`src/rtl/ik_iter_ctrl_if.sv`:
```
// Host and solver handshake bundle for ik_iter_ctrl.
// The controller side uses master and the host/solver side uses slave.
interface ik_iter_ctrl_if #(
  parameter int W        = 36,
  parameter int N_JOINT  = 6,
  parameter int MAX_ITER = 64
);
  localparam int IW = $clog2(MAX_ITER + 1);

  logic                   start;
  logic                   abort;
  logic [N_JOINT*W-1:0]   theta_init;
  logic [N_JOINT*W-1:0]   target;
  logic                   ik_en;
  logic                   ik_done;
  logic [N_JOINT*W-1:0]   ik_dh_dyn_in;
  logic [N_JOINT*W-1:0]   ik_target;
  logic [N_JOINT*W-1:0]   ik_dh_dyn_out;
  logic [N_JOINT*W-1:0]   ik_delta;
  logic                   busy;
  logic                   result_valid;
  logic                   converged;
  logic                   error;
  logic [IW-1:0]          iter_count;
  logic [N_JOINT*W-1:0]   dh_result;

  modport master (
    input  start, abort, theta_init, target, ik_done, ik_dh_dyn_out, ik_delta,
    output ik_en, ik_dh_dyn_in, ik_target, busy, result_valid, converged, error,
           iter_count, dh_result
  );

  modport slave (
    output start, abort, theta_init, target, ik_done, ik_dh_dyn_out, ik_delta,
    input  ik_en, ik_dh_dyn_in, ik_target, busy, result_valid, converged, error,
           iter_count, dh_result
  );
endinterface

```
`src/rtl/ik_iter_ctrl.sv`:
```
// Iteration sequencer for the ik_swift solver: relaunches solver passes until every
// joint delta is under THRESH, MAX_ITER passes have run, or the WAIT watchdog expires.
module ik_iter_ctrl #(
  parameter int           W        = 36,
  parameter int           N_JOINT  = 6,
  parameter int           MAX_ITER = 64,
  parameter logic [W-1:0] THRESH   = W'(66),
  parameter int           TIMEOUT  = 512
) (
  input logic            clk,
  input logic            rst,
  ik_iter_ctrl_if.master bus
);
  localparam int IW  = $clog2(MAX_ITER + 1);
  localparam int WDW = $clog2(TIMEOUT + 1);
  localparam int VW  = N_JOINT * W;

  typedef enum logic [2:0] {S_IDLE, S_LAUNCH, S_WAIT, S_CHECK, S_DONE} state_t;

  state_t          state, state_nxt;
  logic [VW-1:0]   dh_cur;
  logic [VW-1:0]   tgt_reg;
  logic [VW-1:0]   delta_reg;
  logic [VW-1:0]   dh_result;
  logic [IW-1:0]   iter_count;
  logic [WDW-1:0]  watchdog;
  logic            result_valid;
  logic            converged;
  logic            error;
  logic            all_conv;
  logic            wd_expired;
  logic            ik_en;
  logic            busy;

  // Magnitude with the most negative code clamped so it can never pass the threshold.
  function automatic logic [W-1:0] abs_sat(input logic signed [W-1:0] x);
    if (x == {1'b1, {(W-1){1'b0}}})
      return {1'b0, {(W-1){1'b1}}};
    else if (x < 0)
      return $unsigned(-x);
    else
      return $unsigned(x);
  endfunction

  always_comb begin
    all_conv = 1'b1;
    for (int j = 0; j < N_JOINT; j++)
      if (abs_sat($signed(delta_reg[j*W +: W])) >= THRESH) all_conv = 1'b0;
  end

  assign wd_expired = (watchdog == WDW'(TIMEOUT - 1));

  always_ff @(posedge clk or posedge rst) begin
    if (rst) state <= S_IDLE;
    else     state <= state_nxt;
  end

  // abort beats ik_done, and ik_done beats watchdog expiry.
  always_comb begin
    state_nxt = state;
    ik_en     = 1'b0;
    busy      = 1'b0;
    case (state)
      S_IDLE, S_DONE: begin
        if (bus.start) state_nxt = S_LAUNCH;
      end
      S_LAUNCH: begin
        ik_en     = 1'b1;
        busy      = 1'b1;
        state_nxt = bus.abort ? S_IDLE : S_WAIT;
      end
      S_WAIT: begin
        ik_en = 1'b1;
        busy  = 1'b1;
        if (bus.abort)        state_nxt = S_IDLE;
        else if (bus.ik_done) state_nxt = S_CHECK;
        else if (wd_expired)  state_nxt = S_DONE;
      end
      S_CHECK: begin
        busy = 1'b1;
        if (bus.abort)                         state_nxt = S_IDLE;
        else if (all_conv)                     state_nxt = S_DONE;
        else if (iter_count == IW'(MAX_ITER))  state_nxt = S_DONE;
        else                                   state_nxt = S_LAUNCH;
      end
      default: state_nxt = S_IDLE;
    endcase
  end

  always_ff @(posedge clk or posedge rst) begin
    if (rst) begin
      dh_cur       <= '0;
      tgt_reg      <= '0;
      delta_reg    <= '0;
      dh_result    <= '0;
      iter_count   <= '0;
      watchdog     <= '0;
      result_valid <= 1'b0;
      converged    <= 1'b0;
      error        <= 1'b0;
    end else begin
      case (state)
        S_IDLE, S_DONE: begin
          if (bus.start) begin
            dh_cur       <= bus.theta_init;
            tgt_reg      <= bus.target;
            iter_count   <= '0;
            result_valid <= 1'b0;
            converged    <= 1'b0;
            error        <= 1'b0;
          end
        end
        S_LAUNCH: begin
          if (bus.abort) begin
            result_valid <= 1'b0;
            converged    <= 1'b0;
            error        <= 1'b0;
          end else begin
            watchdog <= '0;
          end
        end
        S_WAIT: begin
          if (bus.abort) begin
            result_valid <= 1'b0;
            converged    <= 1'b0;
            error        <= 1'b0;
          end else if (bus.ik_done) begin
            dh_cur     <= bus.ik_dh_dyn_out;
            delta_reg  <= bus.ik_delta;
            iter_count <= iter_count + 1'b1;
          end else begin
            watchdog <= watchdog + 1'b1;
            if (wd_expired) begin
              error        <= 1'b1;
              result_valid <= 1'b1;
              dh_result    <= dh_cur;
            end
          end
        end
        S_CHECK: begin
          if (bus.abort) begin
            result_valid <= 1'b0;
            converged    <= 1'b0;
            error        <= 1'b0;
          end else if (all_conv) begin
            converged    <= 1'b1;
            result_valid <= 1'b1;
            dh_result    <= dh_cur;
          end else if (iter_count == IW'(MAX_ITER)) begin
            result_valid <= 1'b1;
            dh_result    <= dh_cur;
          end
        end
        default: ;
      endcase
    end
  end

  assign bus.ik_en        = ik_en;
  assign bus.busy         = busy;
  assign bus.ik_dh_dyn_in = dh_cur;
  assign bus.ik_target    = tgt_reg;
  assign bus.result_valid = result_valid;
  assign bus.converged    = converged;
  assign bus.error        = error;
  assign bus.iter_count   = iter_count;
  assign bus.dh_result    = dh_result;
endmodule

```
`src/flat_wrapper.sv`:
```
// flat-port wrapper written by rule: the top's interface ports become plain ports
module ik_iter_ctrl_flat 
#(
  parameter int           W        = 36,
  parameter int           N_JOINT  = 6,
  parameter int           MAX_ITER = 64,
  parameter logic [W-1:0] THRESH   = W'(66),
  parameter int           TIMEOUT  = 512
)
  (clk, rst, bus_start, bus_abort, bus_theta_init, bus_target, bus_ik_done, bus_ik_dh_dyn_out, bus_ik_delta, bus_ik_en, bus_ik_dh_dyn_in, bus_ik_target, bus_busy, bus_result_valid, bus_converged, bus_error, bus_iter_count, bus_dh_result);
  ik_iter_ctrl_if #(.W(W), .N_JOINT(N_JOINT), .MAX_ITER(MAX_ITER)) bus_i ();
  input logic clk;
  input logic rst;
  input wire logic [$bits(bus_i.start)-1:0] bus_start;
  input wire logic [$bits(bus_i.abort)-1:0] bus_abort;
  input wire logic [$bits(bus_i.theta_init)-1:0] bus_theta_init;
  input wire logic [$bits(bus_i.target)-1:0] bus_target;
  input wire logic [$bits(bus_i.ik_done)-1:0] bus_ik_done;
  input wire logic [$bits(bus_i.ik_dh_dyn_out)-1:0] bus_ik_dh_dyn_out;
  input wire logic [$bits(bus_i.ik_delta)-1:0] bus_ik_delta;
  output wire logic [$bits(bus_i.ik_en)-1:0] bus_ik_en;
  output wire logic [$bits(bus_i.ik_dh_dyn_in)-1:0] bus_ik_dh_dyn_in;
  output wire logic [$bits(bus_i.ik_target)-1:0] bus_ik_target;
  output wire logic [$bits(bus_i.busy)-1:0] bus_busy;
  output wire logic [$bits(bus_i.result_valid)-1:0] bus_result_valid;
  output wire logic [$bits(bus_i.converged)-1:0] bus_converged;
  output wire logic [$bits(bus_i.error)-1:0] bus_error;
  output wire logic [$bits(bus_i.iter_count)-1:0] bus_iter_count;
  output wire logic [$bits(bus_i.dh_result)-1:0] bus_dh_result;
  assign bus_i.start = bus_start;
  assign bus_i.abort = bus_abort;
  assign bus_i.theta_init = bus_theta_init;
  assign bus_i.target = bus_target;
  assign bus_i.ik_done = bus_ik_done;
  assign bus_i.ik_dh_dyn_out = bus_ik_dh_dyn_out;
  assign bus_i.ik_delta = bus_ik_delta;
  assign bus_ik_en = bus_i.ik_en;
  assign bus_ik_dh_dyn_in = bus_i.ik_dh_dyn_in;
  assign bus_ik_target = bus_i.ik_target;
  assign bus_busy = bus_i.busy;
  assign bus_result_valid = bus_i.result_valid;
  assign bus_converged = bus_i.converged;
  assign bus_error = bus_i.error;
  assign bus_iter_count = bus_i.iter_count;
  assign bus_dh_result = bus_i.dh_result;
  ik_iter_ctrl #(.W(W), .N_JOINT(N_JOINT), .MAX_ITER(MAX_ITER), .THRESH(THRESH), .TIMEOUT(TIMEOUT)) u_core (.clk(clk), .rst(rst), .bus(bus_i));
endmodule
```
`config.mk`:
```
export PLATFORM = ihp-sg13g2
export DESIGN_NAME = ik_iter_ctrl_flat
export DESIGN_NICKNAME = d
export VERILOG_FILES = /design/src/rtl/ik_iter_ctrl_if.sv /design/src/rtl/ik_iter_ctrl.sv /design/src/flat_wrapper.sv
export SDC_FILE = /design/constraint.sdc
export NUM_CORES = 2
export LEC_CHECK = 0
export BUFFER_PORTS_ARGS = -buffer_cell sg13g2_buf_2
export CORE_AREA = 18 18 511 514
export CTS_BUF_LIST = sg13g2_buf_4
export CTS_CLUSTER_SIZE = 8
export DETAILED_ROUTE_END_ITERATION = 8
export DIE_AREA = 0 0 529 532
export HOLD_SLACK_MARGIN = 0.15
export PLACE_DENSITY = 0.59
export SYNTH_ARGS = -nofsm -noshare
export SYNTH_HDL_FRONTEND = slang
export SYNTH_SLANG_ARGS = --single-unit
export TNS_END_PERCENT = 30
```
`constraint.sdc`:
```
create_clock -name clk -period 18.25 [get_ports clk]
set_input_delay 2.7375 -clock clk [delete_from_list [all_inputs] [get_ports clk]]
set_output_delay 2.7375 -clock clk [all_outputs]
set_load 0.01 [all_outputs]
```
==> impl_results.rst <==
.. list-table::
   :header-rows: 1

   * - Metric
     - Value
   * - Via density
     - 6.59
   * - Dominant cells by area after synthesis
     - dfrbpq_1 57%, mux2_1 15%, o21ai_1 4.1%
   * - Cell Chain, Critical Path
     - buf_2 > inv_1 > buf_1 > buf_1 > buf_1 > buf_1 > buf_1 > buf_1 > buf_1 > buf_1 > buf_1 > buf_1 > buf_1
   * - Master of the slowest instance on the critical path
     - buf_1
   * - Worst setup SP type
     - input port
   * - Number of vias after detailed routing
     - 37535
   * - Total power draw
     - 8.08 mW
   * - Placed wire-length estimate after detailed placement
     - 252000 um
   * - Highest achievable clock rate
     - 0.200 GHz
   * - Worst ir drop on vdd
     - between 1.5 and 2 mV
   * - Area Overhead vs Synth
     - 21.6%
   * - Worst endpoint required time
     - 18.73 ns
   * - Fraction of layout cells with a size suffix above 1
     - 0.315
   * - TritonCTS clock tree
     - built
   * - Overall global routing resource usage
     - 0.126
   * - Number of gates given a new drive strength after cts
     - 0
   * - Worst-path maximum fanout
     - 8
   * - Buffers on Ports
     - about 1500
   * - Hold Fails Final Rpt
     - 0
   * - Minimum clock period after layout
     - 5.01 ns
   * - Worst Max-Slew Pin Slew
     - 0.904 ns
   * - Post-CTS Hold Fix Bufs
     - 0
   * - Number of buffers inserted during clock tree synthesis
     - between 200 and 250
   * - I/O pin count
     - between 1500 and 2000
   * - Final weighted congestion in routability-driven placement
     - about 0.65
   * - Sequential cell area
     - 43500 um2
   * - Synth Area per Inst
     - 20.0 um2
   * - Share of the yosys chip area belonging to registers
     - 0.567
   * - Most area-hungry cell type in the Yosys netlist
     - dfrbpq_1
   * - Area share of the largest cell type after synthesis
     - 0.567
   * - Most common cell type on the critical path
     - buf_1
   * - Clock Latency Late Sink
     - approximately 0.7 ns
   * - Unrepaired setup endpoints after global routing
     - false
   * - Die outline width
     - 529 um
   * - Die Height
     - 532 um
   * - Number of max-fanout violations in the final report
     - 1
   * - Setup Buffers After CTS
     - 0
   * - Maximum capacitance violations
     - 0
   * - H-tree depth
     - 5
   * - Layout fillers
     - 15099
   * - Most instantiated library cell after synthesis
     - dfrbpq_1
   * - Number of distinct library cells after synthesis
     - 36
   * - # clock sinks
     - roughly 890
   * - Non-filler instance count after layout
     - 5692
   * - Delay of the slowest cell on the worst path
     - 0.34 ns
   * - Crit path buf inv count
     - 13
   * - Final non-filler cell area
     - 93200 um2
   * - Final period util
     - 0.275
   * - Crit path kind
     - in -> async
   * - Number of synthesis warnings
     - 1
   * - Routed length per placed instance
     - 51.0 um
   * - Aggregate global routing overflow
     - 0
   * - Initial DRT Pass Iterations
     - 5
   * - Static leakage power
     - 9830 nW
   * - Levels on crit path
     - 13
   * - Area of the multi-input gates
     - 28800 um2
   * - Number of antenna violations at the first check in global routing
     - 28
   * - Placed cells
     - about 5400
   * - Post-synthesis net count
     - approximately 4700
   * - Core region area
     - 242000 um2
   * - Violated checks
     - fanout limit
   * - Buffer depth of the longest clock path
     - 4
   * - Worst-case clock skew
     - between 0.05 and 0.06 ns
   * - Final Max Tran Viols
     - 0
   * - Most common flop cell mapped by yosys
     - dfrbpq_1
   * - ANT nets after route
     - 0
   * - Number of cells on the worst reg-to-reg path
     - 16
   * - Largest net degree at the start of global routing
     - 17
   * - Tap Count
     - 0
   * - Post-Synthesis Cell Area
     - 76600 um2
   * - Final setup TNS
     - 0 ns
   * - Global-route wire length before repair
     - between 300000 and 400000 um
   * - Placed Instance Area
     - 89600 um2
   * - Final routed DRC violation total
     - 0
   * - Synthesized netlist cell count
     - 3834
   * - Result of the run
     - complete, but fails checks
   * - Clock-pin slew reported for the worst setup and hold paths after clock tree synthesis
     - 0.04 ns
   * - Worst slew slack as a fraction of its limit
     - 0.639
   * - Data arrival time of the critical path
     - 5.49 ns
   * - Synthesized flop and latch total
     - 887
   * - Critical path's top delay family
     - buffers and inverters
   * - Cells on Worst Hold Path
     - 1
   * - Row count
     - between 100 and 150
   * - PwrDens
     - 86.7 nW/um2
   * - Final setup fails
     - 0
   * - Initial core utilization
     - 0.317
   * - Die Outline Area
     - 281000 um2
   * - Vias in the first global route
     - 37618
   * - Total Routed Length
     - 290000 um
   * - Nets
     - approximately 6500
   * - Path type of the worst min-delay path
     - reg -> reg
   * - Number of DRC markers in iteration 0
     - 3311
   * - Final worst hold slack
     - 0.299 ns
   * - Clk Tree Root Cell
     - buf_4
   * - Synth cell count leaders
     - 887 x dfrbpq_1, 638 x mux2_1, 344 x o21ai_1
   * - Critical Path Sink Type
     - async pin
==> cells by family after synthesis <==
| group | synth area share |
|---|---|
| buf+inv | 0.0566 |
| xor+xnor | 0.00360 |
| mux | 0.151 |
| compound gates | 0.0832 |
| simple gates | 0.138 |
| flops | 0.567 |
==> through the flow <==
stage | setup WS [ns] | util
6_report | 13.24 | 0.385
5_1_grt | 13.16 | 0.385
4_1_cts | 13.28 | 0.385
3_5_place_dp | 12.53 | 0.370
3_3_place_gp | 12.62 | 0.370
2_1_floorplan | 0.449 | -
==> placed cells by master, fill, tap and decap left out, types with 2 or more instances in the layout <==
master	n
nor4_2	14
buf_2	1528
nor3_2	5
and2_1	240
buf_4	209
nand3_1	48
nor2_2	2
or4_1	28
a221oi_1	21
nor3_1	73
or3_1	21
and3_1	15
inv_4	9
a22oi_1	23
nand2b_1	34
inv_2	23
a21oi_1	273
nand2_1	324
nor2b_1	28
xnor2_1	12
o21ai_1	344
inv_1	103
mux2_1	638
nor2_1	131
or2_1	27
buf_1	438
a21o_1	15
antennanp	4
nand3b_1	22
dfrbpq_1	887
nor4_1	60
nand4_1	58
xor2_1	7
and4_1	25
==> power by group <==
group	total [mW]	internal (mW)	switching, mW
registers	4.50	3.89	0.603
logic	2.62	1.18	1.43
clock network	0.964	0.441	0.514
total	8.08	5.52	2.55
==> routing by layer <==
metal / global-route usage / routed length, um / part of all wire / vias up
Metal1: - / - / - / 17675
Metal2: 0.276 / 132000 / 0.45 / 18502
Metal5: 0.000346 / 751 / 0.0026 / -
Metal3: 0.228 / 144000 / 0.50 / 1296
Metal4: 0.00458 / 13100 / 0.045 / 62
==> area by class of cell <==
type | count | share of cell area
antenna | 4 | 0.000234
clock buffer | 209 | 0.0326
clock inverter | 82 | 0.00576
inverter | 53 | 0.00310
multi-input combinational | 2491 | 0.309
sequential | 887 | 0.466
timing repair buffer | 1966 | 0.183
==> path summary, 6_finish.rpt <==
check	startpoint	to	slack (ns)
max reg2reg	u_core.delta_reg[13]$_DFFE_PP0P_	u_core.bus.dh_result[33]$_DFFE_PP0P_	13.72
min	u_core.watchdog[5]$_DFFE_PP0P_	u_core.watchdog[5]$_DFFE_PP0P_	0.30
min reg2reg	u_core.watchdog[5]$_DFFE_PP0P_	u_core.watchdog[5]$_DFFE_PP0P_	0.30
max	rst	u_core.bus.ik_target[6]$_DFFE_PP0P_	13.24
min in group asynchronous	rst	u_core.bus.dh_result[59]$_DFFE_PP0P_	2.38
max in group clk	bus_start	u_core.bus.ik_target[15]$_DFFE_PP0P_	13.50
Note: power is estimated with default switching activity, not from simulation.
